This run uses the ASAP7 PDK with modified .lib files. The gates' delay, capacitance and power values were changed, so the results differ from those of the original ASAP7. The other PDK files (.lef, .gds, wire RC) are unchanged.

[config.mk]
export PLATFORM = asap7
export DESIGN_NAME = mem_req_arbiter
export DESIGN_NICKNAME = d
export VERILOG_FILES = /design/src/rtl/mem_req_arbiter.sv
export SDC_FILE = /design/constraint.sdc
export NUM_CORES = 1
export LEC_CHECK = 0
export BC_NLDM_LIB_FILES = /design/modified/asap7sc7p5t_AO_RVT_FF_nldm_211120.lib /design/modified/asap7sc7p5t_INVBUF_RVT_FF_nldm_220122.lib /design/modified/asap7sc7p5t_OA_RVT_FF_nldm_211120.lib /design/modified/asap7sc7p5t_SIMPLE_RVT_FF_nldm_211120.lib /design/modified/asap7sc7p5t_SEQ_RVT_FF_nldm_220123.lib
export BUFFER_PORTS_ARGS = -buffer_cell BUFx3_ASAP7_75t_R
export CAP_MARGIN = 10
export CORE_AREA = 1 1 16.3 8.9
export CORNER = BC
export DETAILED_ROUTE_END_ITERATION = 10
export DIE_AREA = 0 0 17.3 9.9
export PLACE_DENSITY_LB_ADDON = 0.12
export SETUP_SLACK_MARGIN = 50.0
export SLEW_MARGIN = 20
export SYNTH_ARGS = -nofsm -noshare
export SYNTH_HDL_FRONTEND = slang
export SYNTH_SLANG_ARGS = --single-unit
[constraint.sdc]
# times in ps, capacitances in fF
create_clock -name clk_i -period 190 [get_ports clk_i]
set_clock_uncertainty 10 [all_clocks]
set_input_delay 19 -clock clk_i [delete_from_list [all_inputs] [get_ports clk_i]]
set_output_delay 19 -clock clk_i [all_outputs]
set_load 2 [all_outputs]
[src/rtl/mem_req_arbiter.sv]
// Round-robin N:1 memory request arbiter with tag-routed, combinational response return.
// Optional build macro MEM_ARB_PENDING_LIMIT_EN: throttle reads once MAX_PENDING are outstanding.

module mem_req_arbiter #(
  parameter int unsigned NUM_REQS       = 2,
  parameter int unsigned ADDR_WIDTH_BIT = 32,
  parameter int unsigned DATA_WIDTH_BIT = 32,
  parameter int unsigned TAG_WIDTH_BIT  = 1,
  parameter int unsigned MAX_PENDING    = 4,
  localparam int unsigned IDX_W         = $clog2(NUM_REQS),
  localparam int unsigned OTW           = TAG_WIDTH_BIT + IDX_W,
  localparam int unsigned BE_W          = DATA_WIDTH_BIT / 8
) (
  input  logic                                 clk_i,
  input  logic                                 rst_i,
  // requester side
  input  logic [NUM_REQS-1:0]                  in_req_valid_i,
  input  logic [NUM_REQS-1:0]                  in_req_rw_i,
  input  logic [NUM_REQS*ADDR_WIDTH_BIT-1:0]   in_req_addr_i,
  input  logic [NUM_REQS*DATA_WIDTH_BIT-1:0]   in_req_data_i,
  input  logic [NUM_REQS*BE_W-1:0]             in_req_byteen_i,
  input  logic [NUM_REQS*TAG_WIDTH_BIT-1:0]    in_req_tag_i,
  output logic [NUM_REQS-1:0]                  in_req_ready_o,
  output logic [NUM_REQS-1:0]                  in_rsp_valid_o,
  input  logic [NUM_REQS-1:0]                  in_rsp_ready_i,
  output logic [DATA_WIDTH_BIT-1:0]            in_rsp_data_o,
  output logic [TAG_WIDTH_BIT-1:0]             in_rsp_tag_o,
  // memory side
  output logic                                 out_req_valid_o,
  input  logic                                 out_req_ready_i,
  output logic                                 out_req_rw_o,
  output logic [ADDR_WIDTH_BIT-1:0]            out_req_addr_o,
  output logic [DATA_WIDTH_BIT-1:0]            out_req_data_o,
  output logic [BE_W-1:0]                      out_req_byteen_o,
  output logic [OTW-1:0]                       out_req_tag_o,
  input  logic                                 out_rsp_valid_i,
  output logic                                 out_rsp_ready_o,
  input  logic [DATA_WIDTH_BIT-1:0]            out_rsp_data_i,
  input  logic [OTW-1:0]                       out_rsp_tag_i
);

  if (NUM_REQS < 2 || NUM_REQS > 8) begin : g_bad_num_reqs
    $error("mem_req_arbiter: NUM_REQS must be in 2..8");
  end
  if (MAX_PENDING == 0 || (MAX_PENDING & (MAX_PENDING - 1)) != 0) begin : g_bad_max_pending
    $error("mem_req_arbiter: MAX_PENDING must be a power of two");
  end

  typedef enum logic [0:0] {StIdle, StIssue} state_e;

  state_e                    state_q, state_d;
  logic [IDX_W-1:0]          rr_ptr_q, rr_ptr_d;
  logic                      req_rw_q, req_rw_d;
  logic [ADDR_WIDTH_BIT-1:0] req_addr_q, req_addr_d;
  logic [DATA_WIDTH_BIT-1:0] req_data_q, req_data_d;
  logic [BE_W-1:0]           req_byteen_q, req_byteen_d;
  logic [OTW-1:0]            req_tag_q, req_tag_d;

  logic                      read_ok;
  logic [NUM_REQS-1:0]       eligible;
  logic                      grant_found;
  logic [IDX_W-1:0]          grant_idx;
  int unsigned               cand;
  logic                      do_grant;
  logic                      out_hs;
  logic                      sel_rw;
  logic [ADDR_WIDTH_BIT-1:0] sel_addr;
  logic [DATA_WIDTH_BIT-1:0] sel_data;
  logic [BE_W-1:0]           sel_byteen;
  logic [OTW-1:0]            sel_tag;
  logic [IDX_W-1:0]          rsp_idx;

`ifdef MEM_ARB_PENDING_LIMIT_EN
  localparam int unsigned PEND_W = $clog2(MAX_PENDING + 1);

  logic [PEND_W-1:0] pending_q, pending_d;
  logic              rd_issue;
  logic              rsp_hs;

  assign read_ok  = pending_q < PEND_W'(MAX_PENDING);
  assign rd_issue = out_hs & ~req_rw_q;
  assign rsp_hs   = out_rsp_valid_i & out_rsp_ready_o;

  // Simultaneous issue and response cancel out; both ends saturate.
  always_comb begin
    pending_d = pending_q;
    if (rd_issue && !rsp_hs && pending_q != PEND_W'(MAX_PENDING)) begin
      pending_d = pending_q + 1'b1;
    end else if (!rd_issue && rsp_hs && pending_q != '0) begin
      pending_d = pending_q - 1'b1;
    end
  end

  always_ff @(posedge clk_i) begin
    if (rst_i) begin
      pending_q <= '0;
    end else begin
      pending_q <= pending_d;
    end
  end
`else
  assign read_ok = 1'b1;
`endif

  assign eligible = in_req_valid_i & (in_req_rw_i | {NUM_REQS{read_ok}});

  // First eligible requester at or after rr_ptr_q, wrapping.
  always_comb begin
    grant_found = 1'b0;
    grant_idx   = '0;
    cand        = 0;
    for (int unsigned k = 0; k < NUM_REQS; k++) begin
      cand = (32'(rr_ptr_q) + k) % NUM_REQS;
      if (!grant_found && eligible[IDX_W'(cand)]) begin
        grant_found = 1'b1;
        grant_idx   = IDX_W'(cand);
      end
    end
  end

  always_comb begin
    sel_rw     = 1'b0;
    sel_addr   = '0;
    sel_data   = '0;
    sel_byteen = '0;
    sel_tag    = '0;
    for (int i = 0; i < NUM_REQS; i++) begin
      if (grant_idx == IDX_W'(i)) begin
        sel_rw     = in_req_rw_i[i];
        sel_addr   = in_req_addr_i[i*ADDR_WIDTH_BIT +: ADDR_WIDTH_BIT];
        sel_data   = in_req_data_i[i*DATA_WIDTH_BIT +: DATA_WIDTH_BIT];
        sel_byteen = in_req_byteen_i[i*BE_W +: BE_W];
        sel_tag    = {grant_idx, in_req_tag_i[i*TAG_WIDTH_BIT +: TAG_WIDTH_BIT]};
      end
    end
  end

  assign do_grant        = (state_q == StIdle) && grant_found && !rst_i;
  assign out_req_valid_o = (state_q == StIssue) && !rst_i;
  assign out_hs          = out_req_valid_o & out_req_ready_i;

  always_comb begin
    for (int i = 0; i < NUM_REQS; i++) begin
      in_req_ready_o[i] = do_grant && (grant_idx == IDX_W'(i));
    end
  end

  always_comb begin
    state_d      = state_q;
    rr_ptr_d     = rr_ptr_q;
    req_rw_d     = req_rw_q;
    req_addr_d   = req_addr_q;
    req_data_d   = req_data_q;
    req_byteen_d = req_byteen_q;
    req_tag_d    = req_tag_q;
    unique case (state_q)
      StIdle: begin
        if (grant_found) begin
          state_d      = StIssue;
          rr_ptr_d     = (grant_idx == IDX_W'(NUM_REQS - 1)) ? '0 : grant_idx + 1'b1;
          req_rw_d     = sel_rw;
          req_addr_d   = sel_addr;
          req_data_d   = sel_data;
          req_byteen_d = sel_byteen;
          req_tag_d    = sel_tag;
        end
      end
      StIssue: begin
        if (out_req_ready_i) begin
          state_d = StIdle;
        end
      end
      default: state_d = StIdle;
    endcase
  end

  always_ff @(posedge clk_i) begin
    if (rst_i) begin
      state_q      <= StIdle;
      rr_ptr_q     <= '0;
      req_rw_q     <= 1'b0;
      req_addr_q   <= '0;
      req_data_q   <= '0;
      req_byteen_q <= '0;
      req_tag_q    <= '0;
    end else begin
      state_q      <= state_d;
      rr_ptr_q     <= rr_ptr_d;
      req_rw_q     <= req_rw_d;
      req_addr_q   <= req_addr_d;
      req_data_q   <= req_data_d;
      req_byteen_q <= req_byteen_d;
      req_tag_q    <= req_tag_d;
    end
  end

  assign out_req_rw_o     = req_rw_q;
  assign out_req_addr_o   = req_addr_q;
  assign out_req_data_o   = req_data_q;
  assign out_req_byteen_o = req_byteen_q;
  assign out_req_tag_o    = req_tag_q;

  // Responses to an out-of-range index are accepted and go nowhere.
  assign rsp_idx       = out_rsp_tag_i[OTW-1 -: IDX_W];
  assign in_rsp_tag_o  = out_rsp_tag_i[TAG_WIDTH_BIT-1:0];
  assign in_rsp_data_o = out_rsp_data_i;

  always_comb begin
    out_rsp_ready_o = 1'b1;
    for (int i = 0; i < NUM_REQS; i++) begin
      in_rsp_valid_o[i] = out_rsp_valid_i && (rsp_idx == IDX_W'(i));
      if (rsp_idx == IDX_W'(i)) begin
        out_rsp_ready_o = in_rsp_ready_i[i];
      end
    end
  end

endmodule

[asap7_excerpts/config.mk]
# From asap7/config.mk (excerpt)
# A value set with ?= is a default, which the design's own settings replace.
export DONT_USE_CELLS          = *x1p*_ASAP7* *xp*_ASAP7*
export DONT_USE_CELLS          += SDF* ICG*
export IO_PLACER_H             ?= M4
export IO_PLACER_V             ?= M5
export MIN_ROUTING_LAYER       ?= M2
export MIN_CLK_ROUTING_LAYER   ?= M4
export MAX_ROUTING_LAYER       ?= M7
[asap7_excerpts/tech.lef]
# From asap7/lef/asap7_tech_1x_201209.lef (excerpt)
LAYER M2
  TYPE ROUTING ;
  DIRECTION HORIZONTAL ;
  WIDTH 0.018 ;
  PITCH 0.045 0.036 ;
END M2
LAYER M3
  TYPE ROUTING ;
  DIRECTION VERTICAL ;
  PITCH 0.036 ;
  WIDTH 0.018 ;
END M3
LAYER M4
  TYPE ROUTING ;
  DIRECTION HORIZONTAL ;
  PITCH 0.048 ;
  WIDTH 0.024 ;
END M4
LAYER M5
  TYPE ROUTING ;
  DIRECTION VERTICAL ;
  PITCH 0.048 ;
  WIDTH 0.024 ;
END M5
LAYER M6
  TYPE ROUTING ;
  DIRECTION HORIZONTAL ;
  PITCH 0.064 ;
  WIDTH 0.032 ;
END M6
LAYER M7
  TYPE ROUTING ;
  DIRECTION VERTICAL ;
  PITCH 0.064 ;
  WIDTH 0.032 ;
  TYPE ROUTING ;
  DIRECTION VERTICAL ;
END M7
# From asap7/lef/asap7sc7p5t_28_R_1x_220121a.lef (excerpt)
SITE asap7sc7p5t
  CLASS CORE ;
  SIZE 0.054 BY 0.270 ;
END asap7sc7p5t
[asap7_excerpts/setRC.tcl]
# From asap7/setRC.tcl (excerpt)
# kohm/um and fF/um, for estimates until the routed wires are extracted.
set_layer_rc -layer M2 -resistance 4.62311E-02 -capacitance 1.84542E-01
set_layer_rc -layer M3 -resistance 3.63251E-02 -capacitance 1.53955E-01
set_layer_rc -layer M4 -resistance 2.03083E-02 -capacitance 1.89434E-01
set_layer_rc -layer M5 -resistance 1.93005E-02 -capacitance 1.71593E-01
set_layer_rc -layer M6 -resistance 1.18619E-02 -capacitance 1.76146E-01
set_layer_rc -layer M7 -resistance 1.25311E-02 -capacitance 1.47030E-01
set_wire_rc -signal -resistance 3.23151E-02 -capacitance 1.73323E-01
set_wire_rc -clock -resistance 5.13971E-02 -capacitance 1.44549E-01
[asap7_excerpts/modified/cells.lib]
/* Modified .lib (not the original ASAP7 values) */
/* Excerpt of the modified library that the flow read. Cells: for some kinds of gate, the type with
   the most total area after synthesis of run 1. Some cells of the worst setup path after synthesis
   of run 1 are included. Some of that path's arcs have their delay table, with only the index
   points near the path's slews and loads. Of an arc's conditions, only those that set its delay on
   the path are kept. The other tables are samples, cut to their first index points. Units and
   nominal conditions, the same in each file, are given once. Other cells, attributes and tables are
   omitted. */
/* /design/modified/asap7sc7p5t_AO_RVT_FF_nldm_211120.lib (modified) */
library (asap7sc7p5t_AO_RVT_FF_nldm_211120) {
  delay_model : table_lookup;
  capacitive_load_unit (1,ff);
  leakage_power_unit : "1pW";
  time_unit : "1ps";
  voltage_unit : "1V";
  nom_voltage : 0.77;
  lu_table_template (delay_template_7x7_x1) {
    variable_1 : input_net_transition;
    variable_2 : total_output_net_capacitance;
  }
  power_lut_template (power_template_7x7_x1) {
    variable_1 : input_transition_time;
    variable_2 : total_output_net_capacitance;
  }
  cell (AO221x1_ASAP7_75t_R) {
    area : 0.1458;
    leakage_power () {
      value : 84.6212;
    }
    pin (Y) {
      direction : output;
      function : "(A1 * A2) + (B1 * B2) + (C)";
      max_capacitance : 46.08;
      internal_power () {
        related_pin : "C";
        when : "(!A1 * !A2 * !B1 * !B2)";
        rise_power (power_template_7x7_x1) {
          index_1 ("5, 10, 20");
          index_2 ("0.72, 1.44");
          values ( \
            "0.0929047, 0.0966262", \
            "0.0901793, 0.0937267", \
            "0.0873413, 0.0889253" \
          );
        }
      }
    }
    pin (A1) {
      direction : input;
      capacitance : 0.713181;
    }
    pin (A2) {
      direction : input;
      capacitance : 0.666688;
    }
    pin (B1) {
      direction : input;
      capacitance : 0.775792;
    }
    pin (B2) {
      direction : input;
      capacitance : 0.731117;
    }
    pin (C) {
      direction : input;
      capacitance : 0.7268;
    }
  }
  cell (AO222x2_ASAP7_75t_R) {
    area : 0.17496;
    pin (Y) {
      direction : output;
      function : "(A1 * A2) + (B1 * B2) + (C1 * C2)";
      max_capacitance : 92.16;
      timing () {
        related_pin : "A2";
        timing_sense : positive_unate;
        timing_type : combinational;
        when : "(A1 * B1 * !B2 * C1 * !C2)";
        cell_fall (delay_template_7x7_x1) {
          index_1 ("10, 20");
          index_2 ("1.44, 2.88");
          values ( \
            "28.7777, 31.5791", \
            "30.4173, 33.2103" \
          );
        }
      }
    }
    pin (A1) {
      direction : input;
      capacitance : 0.832332;
    }
    pin (A2) {
      direction : input;
      capacitance : 0.78591;
    }
    pin (B1) {
      direction : input;
      capacitance : 0.827115;
    }
    pin (B2) {
      direction : input;
      capacitance : 0.763995;
    }
    pin (C1) {
      direction : input;
      capacitance : 0.887214;
    }
    pin (C2) {
      direction : input;
      capacitance : 0.82872;
    }
  }
}
/* /design/modified/asap7sc7p5t_INVBUF_RVT_FF_nldm_220122.lib (modified) */
library (asap7sc7p5t_INVBUF_RVT_FF_nldm_211120) {
  lu_table_template (delay_template_7x7_x1) {
    variable_1 : input_net_transition;
    variable_2 : total_output_net_capacitance;
  }
  cell (BUFx2_ASAP7_75t_R) {
    area : 0.0729;
    leakage_power () {
      value : 103.505;
    }
    pin (Y) {
      direction : output;
      function : "A";
      max_capacitance : 92.16;
    }
    pin (A) {
      direction : input;
      capacitance : 0.750155;
    }
  }
  cell (BUFx6f_ASAP7_75t_R) {
    area : 0.1458;
    pin (Y) {
      direction : output;
      function : "A";
      max_capacitance : 184.32;
      timing () {
        related_pin : "A";
        timing_sense : positive_unate;
        timing_type : combinational;
        cell_fall (delay_template_7x7_x1) {
          index_1 ("5, 10, 20");
          index_2 ("5.76, 11.52, 23.04");
          values ( \
            "13.1601, 15.8734, 20.6866", \
            "14.8343, 17.5676, 22.3711", \
            "17.9039, 20.5871, 25.388" \
          );
        }
      }
    }
    pin (A) {
      direction : input;
      capacitance : 1.73311;
    }
  }
  cell (INVx1_ASAP7_75t_R) {
    area : 0.04374;
    leakage_power () {
      value : 24.7883;
    }
    pin (Y) {
      direction : output;
      function : "!A";
      max_capacitance : 46.08;
      timing () {
        related_pin : "A";
        timing_sense : negative_unate;
        timing_type : combinational;
        cell_rise (delay_template_7x7_x1) {
          index_1 ("5, 10, 20");
          index_2 ("0.72, 1.44, 2.88");
          values ( \
            "5.86879, 8.10032, 12.47", \
            "7.5389, 10.0005, 14.3505", \
            "9.90243, 13.1722, 18.3247" \
          );
        }
      }
    }
    pin (A) {
      direction : input;
      capacitance : 0.943528;
    }
  }
}
/* /design/modified/asap7sc7p5t_OA_RVT_FF_nldm_211120.lib (modified) */
library (asap7sc7p5t_OA_RVT_FF_nldm_211120) {
  lu_table_template (delay_template_7x7_x1) {
    variable_1 : input_net_transition;
    variable_2 : total_output_net_capacitance;
  }
  cell (OA211x2_ASAP7_75t_R) {
    area : 0.11664;
    leakage_power () {
      value : 152.719;
    }
    pin (Y) {
      direction : output;
      function : "(A1 * B * C) + (A2 * B * C)";
      max_capacitance : 92.16;
      timing () {
        related_pin : "B";
        timing_sense : positive_unate;
        timing_type : combinational;
        when : "(A1 * A2 * C)";
        cell_fall (delay_template_7x7_x1) {
          index_1 ("5, 10");
          index_2 ("1.44, 2.88, 5.76");
          values ( \
            "17.8996, 19.9149, 23.116", \
            "19.0081, 21.0211, 24.2296" \
          );
        }
      }
    }
    pin (A1) {
      direction : input;
      capacitance : 0.811749;
    }
    pin (A2) {
      direction : input;
      capacitance : 0.855629;
    }
    pin (B) {
      direction : input;
      capacitance : 0.655525;
    }
    pin (C) {
      direction : input;
      capacitance : 0.670891;
    }
  }
}
/* /design/modified/asap7sc7p5t_SIMPLE_RVT_FF_nldm_211120.lib (modified) */
library (asap7sc7p5t_SIMPLE_RVT_FF_nldm_250407) {
  lu_table_template (delay_template_7x7) {
    variable_1 : input_net_transition;
    variable_2 : total_output_net_capacitance;
  }
  power_lut_template (power_template_7x7) {
    variable_1 : input_transition_time;
    variable_2 : total_output_net_capacitance;
  }
  cell (AND2x2_ASAP7_75t_R) {
    area : 0.08748;
    pin (Y) {
      direction : output;
      function : "(A * B)";
      max_capacitance : 92.16;
      timing () {
        related_pin : "A";
        timing_sense : positive_unate;
        timing_type : combinational;
        cell_fall (delay_template_7x7) {
          index_1 ("10, 20, 40");
          index_2 ("1.44, 2.88, 5.76");
          values ( \
            "10.3886, 11.81, 14.2291", \
            "12.4839, 13.9061, 16.3277", \
            "15.8014, 17.2863, 19.7607" \
          );
        }
      }
    }
    pin (A) {
      direction : input;
      capacitance : 0.831325;
    }
    pin (B) {
      direction : input;
      capacitance : 0.848206;
    }
  }
  cell (AND3x1_ASAP7_75t_R) {
    area : 0.08748;
    cell_leakage_power : 50.2962;
    leakage_power () {
      value : 50.2962;
    }
    pin (Y) {
      direction : output;
      function : "(A * B * C)";
      max_capacitance : 46.08;
      internal_power () {
        related_pin : "C";
        rise_power (power_template_7x7) {
          index_1 ("5, 10");
          index_2 ("0.72, 1.44");
          values ( \
            "0.362125, 0.371959", \
            "0.351447, 0.361175" \
          );
        }
      }
    }
    pin (A) {
      direction : input;
      capacitance : 0.960383;
    }
    pin (B) {
      direction : input;
      capacitance : 0.900297;
    }
    pin (C) {
      direction : input;
      capacitance : 0.948763;
    }
  }
  cell (NAND2x1_ASAP7_75t_R) {
    area : 0.08748;
    cell_leakage_power : 67.181;
    leakage_power () {
      value : 67.181;
    }
    pin (Y) {
      direction : output;
      function : "(!A) + (!B)";
      max_capacitance : 46.08;
      timing () {
        related_pin : "A";
        timing_sense : negative_unate;
        timing_type : combinational;
        cell_rise (delay_template_7x7) {
          index_1 ("5, 10");
          index_2 ("0.72, 1.44, 2.88");
          values ( \
            "4.73051, 5.95189, 8.32607", \
            "5.73033, 6.959, 9.34935" \
          );
        }
      }
    }
    pin (A) {
      direction : input;
      capacitance : 1.2732;
    }
    pin (B) {
      direction : input;
      capacitance : 1.27505;
    }
  }
  cell (NOR2x1_ASAP7_75t_R) {
    area : 0.08748;
    cell_leakage_power : 39.4507;
    leakage_power () {
      value : 39.4507;
    }
    pin (Y) {
      direction : output;
      function : "(!A * !B)";
      max_capacitance : 46.08;
      timing () {
        related_pin : "A";
        timing_sense : negative_unate;
        timing_type : combinational;
        cell_rise (delay_template_7x7) {
          index_1 ("5, 10");
          index_2 ("0.72, 1.44, 2.88");
          values ( \
            "5.14832, 6.5817, 9.3852", \
            "6.07307, 7.5522, 10.3697" \
          );
        }
      }
    }
    pin (A) {
      direction : input;
      capacitance : 1.52522;
    }
    pin (B) {
      direction : input;
      capacitance : 1.54587;
    }
  }
}
/* /design/modified/asap7sc7p5t_SEQ_RVT_FF_nldm_220123.lib (modified) */
library (asap7sc7p5t_SEQ_RVT_FF_nldm_220123) {
  lu_table_template (delay_template_7x7) {
    variable_1 : input_net_transition;
    variable_2 : total_output_net_capacitance;
  }
  power_lut_template (passive_power_template_7x1) {
    variable_1 : input_transition_time;
  }
  cell (DFFHQNx1_ASAP7_75t_R) {
    area : 0.2916;
    leakage_power () {
      value : 141.656;
    }
    pin (QN) {
      direction : output;
      function : "IQN";
      max_capacitance : 46.08;
      timing () {
        related_pin : "CLK";
        timing_sense : non_unate;
        timing_type : rising_edge;
        cell_fall (delay_template_7x7) {
          index_1 ("5, 10");
          index_2 ("5.76, 11.52");
          values ( \
            "47.4, 61.2909", \
            "48.8368, 62.7139" \
          );
        }
      }
    }
    pin (CLK) {
      direction : input;
      capacitance : 0.647292;
      internal_power () {
        when : "(!D * !QN)";
        fall_power (passive_power_template_7x1) {
          index_1 ("5, 10");
          values ( \
            "0.656944, 0.651641" \
          );
        }
      }
    }
    pin (D) {
      direction : input;
      capacitance : 0.770474;
    }
    ff (IQN,IQNN) {
      clocked_on : "CLK";
      next_state : "!D";
    }
  }
}
Results with the modified .lib:
-- The excerpt's cells in the synthesized netlist of run 1
- cells by type (cell ; count ; area (sq um)):
    DFFHQNx1 ; 73 ; 21.287
    AO221x1 ; 49 ; 7.144
    AND3x1 ; 49 ; 4.287
    AO222x2 ; 21 ; 3.674
    INVx1 ; 74 ; 3.237
    BUFx2 ; 44 ; 3.208
    AND2x2 ; 5 ; 0.437
    BUFx6f ; 3 ; 0.437
    NOR2x1 ; 2 ; 0.175
    OA211x2 ; 1 ; 0.117
    NAND2x1 ; 1 ; 0.087
    types not in the excerpt (7) ; 21 ; 1.910
    total ; 343 ; 46.000

-- Cell delays on the worst setup path before layout of run 1
No wires, ideal clock.
- path type: register -> register
- launch clock arrival: 0.0 ps
- arc by arc (cell ; arc ; edges ; input transition (ps) ; fanout ; load (fF) ; cell delay (ps)):
    DFFHQNx1 ; CLK to QN ; rise to fall ; 0.0 ; 5 ; 6.30 ; 47.3
    AND2x2 ; A to Y ; fall to fall ; 38.3 ; 1 ; 0.65 ; 14.7
    OA211x2 ; B to Y ; fall to fall ; 4.1 ; 1 ; 1.73 ; 18.1
    BUFx6f ; A to Y ; fall to fall ; 8.4 ; 9 ; 10.05 ; 16.3
    BUFx6f ; A to Y ; fall to fall ; 11.8 ; 10 ; 7.86 ; 16.4
    AO222x2 ; A2 to Y ; fall to fall ; 10.0 ; 1 ; 0.77 ; 27.5
- arrival time: 140.3 ps
- required time: 171.2 ps
- path slack: 30.9 ps

Results with the modified .lib:
==> results.md, run 1 <==
- Status: complete, but fails checks
- Failing checks: hold timing
- DIE WIDTH: 17.30 um
- Psw: 563.5 uW
- WP buf/inv: 2
- Post-Synthesis Cells: 343
- Worst R2R Start: state_q
- Pre-CTS setup slack: 24.87 ps
- CTS buffer count: 9
- Row Count: 28
- CTS root buf: BUFx4
- Clk buf depth: 2
- Ratio of cells with drive above 1 in the final layout: 72.45%
- Netlist Area Pre-Place: 46.00 sq um
- Final setup margin: 19.23 ps
- Die height: 9.900 um
- Leakage: 69.75 nW
- Slowest-stage cell, CP: DFFHQNx1
- Final #Nets: 1088
- HP Class: in2reg
- Synthesis Warnings: 1
- Layout filler cell count: 482
- CTS tree: built
- RePlAce Congestion: 0.5449
- Critical path data required time: 161 ps
- Syn nets: 525
- Drt first pass iters: 5
- Switching Fraction: 29.91%
- Largest net degree at the start of global routing: 49
- Minimum clock period: 170.8 ps
- Post-DRT Antenna Nets: 0
- Worst hold endpoint: state_q
- R2R Path End: out_req_data_o[30]
- Arr. time, crit path: 142 ps
- Register Area: 21.30 sq um
- Vias in the first global route: 5024
- Seq pwr share: 32.5%
- Cell count of the worst hold path: 2
- Max_slew headroom: 81.68%
- Sequential-to-total area share from yosys stat: 46.28%
- P&R area growth vs syn: 109.7%
- Asr flop ratio synth: 0%
- Final hold vios: 67
- Number of DRC markers in iteration 0: 193
- Clock Sinks: 73
- Startpoint types: register
- Cell breakdown of the critical path: BUFx3 -> OA211x2 -> BUFx6f
- Yosys reg bits: 73
- Global-route usage over all layers: 10.72%
- PD cells: 19530 nW/um^2
- Max-Cap Viols: 0
- Prevailing post-synth register cell: DFFHQNx1
- Cell internal pwr: 1.320 mW
- Worst stage delay on the critical path: 41 ps
- Period utilization: 89.88%
- Clk network pwr share: 29.4%
- Global-route wire length before repair: 2.354 mm
- Post-synth cell types: 18
- Final Non-Filler Cells: 967
- Crit path depth: 3
- Synth cell count leaders: 74 x INVx1, 73 x DFFHQNx1, 49 x AND3x1, 49 x AO221x1, 44 x BUFx2
- Cell accounting for the most synthesized area: DFFHQNx1
- Top cell type's share of synthesized area: 46.28%
- Die area: 171.3 sq um
- Top cells by area, synth: DFFHQNx1 46%, AO221x1 16%, AND3x1 9.3%, AO222x2 8.0%, INVx1 7.0%
- IO Pins: 292
- Vias per cell: 6.308
- Crit. End Element: output port
- H-tree lvl count: 3
- Post-DP HPWL: 954.9 um
- Initial Util: 39.96%
- FF-to-FF path depth: 5
- Avg WL per Cell: 1.956 um
- Setup Crit Path Kind: reg2out
- GR Overflow Total: 0
- Kind of cell adding the most delay to the critical path: flip-flops
- Power Total: 1.884 mW
- Slew Viols, Final: 0
- Syn_area_per_cell: 0.1341 sq um
- # DRC: 0
- Buffers on Ports: 225
- Ant. Diodes: 0
- VDD IR max: 7.376 mV
- Vias post-DR: 6100
- Worst hold margin: -30.06 ps
- Beginning of the worst hold path: rst_i
- RSZ-0062 raised after global routing: yes
- Final setup fails: 0
- Highest clock rate: 5.856 GHz
- Most frequent cell after synthesis: INVx1
- Fin Setup TNS: 0 ps
- Slew @ Worst Pin: 58.64 ps
- Skew-Pair Late Insertion Delay: 49 ps
- Critical path peak fanout: 2
- Placed cell count: 572
- Clock Pin Slew Worst Setup and Hold Paths: 20 ps
- Final wirelength: 1.891 mm
- Area of the multi-input gates: 16.52 sq um
- Comb pwr share: 38.1%
- R2R setup slack: 27 ps
- CORE AREA: 115.1 sq um
==> final cells by class <==
cell class / instances / area share [%]
clock buffers: 14 / 2.055
inverters: 75 / 3.431
well taps: 56 / 1.693
multi-input cells: 134 / 17.12
repair buffers: 613 / 53.47
flip-flops and latches: 73 / 22.08
clock inverters: 2 / 0.1511
==> sequential cells by signal, indices dropped and copies added (netlist names) <==
name	cells
out_req_addr_o	32
out_req_byteen_o	4
out_req_data_o	32
out_req_rw_o	1
out_req_tag_o	2
rr_ptr_q	1
state_q	1
==> worst reg2reg max path, stage by stage (launching register included) <==
cell and delay [ps]:
DFFHQNx2 46, AND2x2 11, OA211x2 21, BUFx6f 20, BUFx12f 23, AO222x2 30
==> power groups by stage <==
stage,combinational [mW],clock [mW],sequential (mW)
finish,0.718,0.554,0.612
global route,0.738,0.572,0.614
CTS,0.574,0.559,0.611
detailed placement,0.420,0,0.632
global placement,0.419,0,0.632
floorplan,0.229,0,0.631
==> stage by stage <==
| step | hold WS, ps | cell area, sq um | util (%) |
|---|---|---|---|
| 2_1_floorplan | 5.999 | 46.04 | - |
| 3_3_place_gp | 22.44 | 63.80 | 55.42 |
| 3_5_place_dp | 22.34 | 63.80 | 55.42 |
| 4_1_cts | -31.94 | 81.20 | 70.53 |
| 5_1_grt | -32.00 | 96.48 | 83.80 |
| 6_report | -30.06 | 96.48 | 83.80 |
==> layer usage <==
layer  GRT usage [%]  vias to the layer above  wire length [um]
M3             20.11                      553               897
M7                 0                        -                 0
M5             6.746                        0               168
M6                 0                        0                 0
M2             21.11                     3007               582
M1                 -                     2311                 -
M4             4.995                      229               242
==> worst max-delay path by stage <==
stage                         from            endpoint  slack [ps]
after floorplan            state_q  out_req_addr_o[10]          34
after global placement     state_q  out_req_data_o[13]          25
after detailed placement   state_q  out_req_addr_o[14]          25
after CTS                 rr_ptr_q   in_req_ready_o[1]          19
after global routing      rr_ptr_q   in_req_ready_o[1]          15
final                     rr_ptr_q   in_req_ready_o[0]          19
==> repair_timing <==
| item | CTS | global route |
|---|---|---|
| resized for setup | 14 | 13 |
| hold buffers | 130 | 162 |
| setup buffers | 52 | 28 |
| endpoints found under the hold margin | 71 | 71 |
| gates cloned | 4 | 3 |
| pin swaps | 2 | 2 |
| setup endpoints to repair | 145 | 147 |
==> logic make-up after synthesis <==
family	after synthesis	synth area share, %
DFF	73	46.28
AOI/OAI and AO/OA	76	24.82
and+or+nand+nor	58	11.06
buffers and inverters	136	17.84
==> cell usage in the layout, fill, tap and decap left out, types with 2 or more instances in the layout <==
cell type	Yosys	routed
AO222x2	21	21
BUFx3	13	304
NOR2x1	2	2
BUFx8	0	2
BUFx10	0	2
AND3x1	49	49
BUFx4	0	9
AO21x1	3	3
INVx3	1	3
INVx1	74	74
BUFx16f	0	4
BUFx2	44	293
BUFx6f	3	8
AO221x1	49	49
AND2x2	5	5
DFFHQNx1	73	72
BUFx12f	0	4
Power figures use the tool's default switching activity.
==> run 2, diff against run 1 <==
--- a/config.mk
+++ b/config.mk
@@ -13,7 +13,7 @@
 export DETAILED_ROUTE_END_ITERATION = 10
 export DIE_AREA = 0 0 17.3 9.9
 export PLACE_DENSITY_LB_ADDON = 0.12
-export SETUP_SLACK_MARGIN = 50.0
+export SETUP_SLACK_MARGIN = 15.0
 export SLEW_MARGIN = 20
 export SYNTH_ARGS = -nofsm -noshare
 export SYNTH_HDL_FRONTEND = slang
Results with the modified .lib:
==> run 2 against run 1 <==
  * The run still ends with hold timing unresolved
  * Clock-buffer cell count shrank 2
  * Combinational power shrank 21%
  * Non-clock buffer count shrank 107
  * Fmax grew 0.35%
  * Critical endpoint is now in_req_ready_o[1]
==> results.md, run 2 (synthesized netlist as in run 1, its figures left out) <==
- Clk network pwr share: 26.8% (was 29.4%)
- M3 WL: 729 um (was 897 um)
- WP buf/inv: 2 (unchanged)
- Cell breakdown of the critical path: NAND2x1 -> AND4x2 -> BUFx12f -> BUFx6f (was BUFx3 -> OA211x2 -> BUFx6f)
- Final setup fails: 0 (unchanged)
- GR Overflow Total: 0 (unchanged)
- DIE WIDTH: 17.30 um (unchanged)
- Most frequent cells in the layout: 265 x BUFx2, 234 x BUFx3, 74 x INVx1, 73 x DFFHQNx1 (was 304 x BUFx3, 293 x BUFx2, 74 x INVx1, 72 x DFFHQNx1)
- HP Class: in2reg (unchanged)
- H-tree lvl count: 3 (unchanged)
- Initial Util: 39.96% (unchanged)
- VDD IR max: 6.013 mV (was 7.376 mV)
- RePlAce Congestion: 0.5395 (was 0.5449)
- Switching Fraction: 31.25% (was 29.91%)
- Routed length on M2: 520 um (was 582 um)
- Leakage: 57.73 nW (was 69.75 nW)
- Slew Viols, Final: 0 (unchanged)
- Startpoint types: register (unchanged)
- Pre-CTS setup slack: 25.70 ps (was 24.87 ps)
- IO Pins: 292 (unchanged)
- CTS buffer count: 9 (unchanged)
- CORE AREA: 115.1 sq um (unchanged)
- M2 Usage GRT: 19.17% (was 21.11%)
- Final hold vios: 64 (was 67)
- Worst hold margin: -24.93 ps (was -30.06 ps)
- Period utilization: 89.56% (was 89.88%)
- Ant. Diodes: 0 (unchanged)
- Fin Setup TNS: 0 ps (unchanged)
- Vias per cell: 6.306 (was 6.308)
- Minimum clock period: 170.2 ps (was 170.8 ps)
- Vias in the first global route: 4709 (was 5024)
- Final wirelength: 1.602 mm (was 1.891 mm)
- Crit path from: rr_ptr_q (unchanged)
- Number of DRC markers in iteration 0: 157 (was 193)
- Max-Cap Viols: 0 (unchanged)
- Kind of cell adding the most delay to the critical path: flip-flops (unchanged)
- WL M4: 182 um (was 242 um)
- Clk buf depth: 2 (unchanged)
- Critical path peak fanout: 2 (unchanged)
- Vias post-DR: 5417 (was 6100)
- P&R area growth vs syn: 85.20% (was 109.7%)
- Final setup margin: 19.83 ps (was 19.23 ps)
- Clock Sinks: 73 (unchanged)
- Post-DRT Antenna Nets: 0 (unchanged)
- CTS root buf: BUFx4 (unchanged)
- Commonest non-fill, non-tap cell in the layout: BUFx2 (was BUFx3)
- Worst R2R Start: rr_ptr_q (was state_q)
- CTS tree: built (unchanged)
- Slowest-stage cell, CP: DFFHQNx1 (unchanged)
- Slew @ Worst Pin: 78.01 ps (was 58.64 ps)
- Global-route usage over all layers: 9.956% (was 10.72%)
- # DRC: 0 (unchanged)
- Cell internal pwr: 1.110 mW (was 1.320 mW)
- Ratio of cells with drive above 1 in the final layout: 68.62% (was 72.45%)
- Drt first pass iters: 4 (was 5)
- Die height: 9.900 um (unchanged)
- Crit. End Element: output port (unchanged)
- Worst stage delay on the critical path: 40 ps (was 41 ps)
- Global-route wire length before repair: 2.200 mm (was 2.354 mm)
- Beginning of the worst hold path: in_req_data_i[4] (was rst_i)
- Comb pwr share: 35.3% (was 38.1%)
- Highest clock rate: 5.876 GHz (was 5.856 GHz)
- Max_slew headroom: 75.62% (was 81.68%)
- RSZ-0062 raised after global routing: no (was yes)
- Die area: 171.3 sq um (unchanged)
- Arr. time, crit path: 141 ps (was 142 ps)
- Largest net degree at the start of global routing: 33 (was 49)
- Final #Nets: 981 (was 1088)
- M3 usage: 18.15% (was 20.11%)
- Skew-Pair Late Insertion Delay: 48 ps (was 49 ps)
- GR Layer Usage M4: 4.723% (was 4.995%)
- Seq pwr share: 37.9% (was 32.5%)
- Setup Crit Path Kind: reg2out (unchanged)
- Avg WL per Cell: 1.865 um (was 1.956 um)
- Psw: 504.5 uW (was 563.5 uW)
- Post-DP HPWL: 972.6 um (was 954.9 um)
- Clock Pin Slew Worst Setup and Hold Paths: 19 ps (was 20 ps)
- Row Count: 28 (unchanged)
- Buffers on Ports: 225 (unchanged)
- Critical path data required time: 161 ps (about the same)
- PD cells: 18950 nW/um^2 (was 19530 nW/um^2)
- Gr busiest metal: M2 (unchanged)
- Failing checks: hold timing (unchanged)
- Status: complete, but fails checks (unchanged)
==> run 2: through the flow <==
stage | total power, mW | instances | utilization [%] | area [sq um]
after floorplan | 0.8593 | 343 | - | 46.00
after global placement | 1.047 | 573 | 55.23 | 63.58
after detailed placement | 1.048 | 573 | 55.23 | 63.58
after CTS | 1.536 | 712 | 64.56 | 74.33
after global routing | 1.656 | 859 | 74.00 | 85.19
final | 1.614 | 859 | 74.00 | 85.19
==> run 2: timing repair <==
item	CTS	global route
setup buffers	3	2
pin swaps	1	1
endpoints found under the hold margin	71	71
gates resized for setup	3	3
setup endpoints to repair	2	1
gates cloned	2	0
hold buffers	119	145
==> run 2: final timing paths <==
kind                        to  slack, ps  depth (start not counted)
max          in_req_ready_o[1]         20                          4
min          out_req_data_o[4]        -25                          2
max reg2reg       out_req_rw_o         21                          5
min reg2reg   out_req_tag_o[1]         37                          2
==> run 2: worst reg2reg max path: stages (launching register included) <==
cell      delay [ps]
DFFHQNx1          41
BUFx3             17
OA211x2           15
BUFx3             20
BUFx6f            23
AO221x1           36
==> run 2: power by group through the flow <==
stage          Sequential [mW]  Clock, mW  Combinational, mW
2_1_floorplan            0.631          0              0.229
3_3_place_gp             0.631          0              0.417
3_5_place_dp             0.631          0              0.417
4_1_cts                  0.612      0.437              0.487
5_1_grt                  0.614      0.454              0.589
6_report                 0.612      0.433              0.570
==> run 2: per-layer routing <==
metal	up-vias	part of all wire, %
M6	0	0
M4	216	11
M7	-	0
M3	413	46
M1	2096	-
M5	0	11
M2	2692	32
==> run 2: layout make-up <==
| class | count | area [sq um] |
|---|---|---|
| Multi-Input combinational cell | 134 | 16.52 |
| Sequential cell | 73 | 21.29 |
| Timing Repair Buffer | 506 | 40.91 |
| Tap cell | 56 | 1.633 |
| Fill cell | 545 | 29.93 |
| Clock buffer | 12 | 1.341 |
| Clock inverter | 3 | 0.1895 |
| Inverter | 75 | 3.310 |
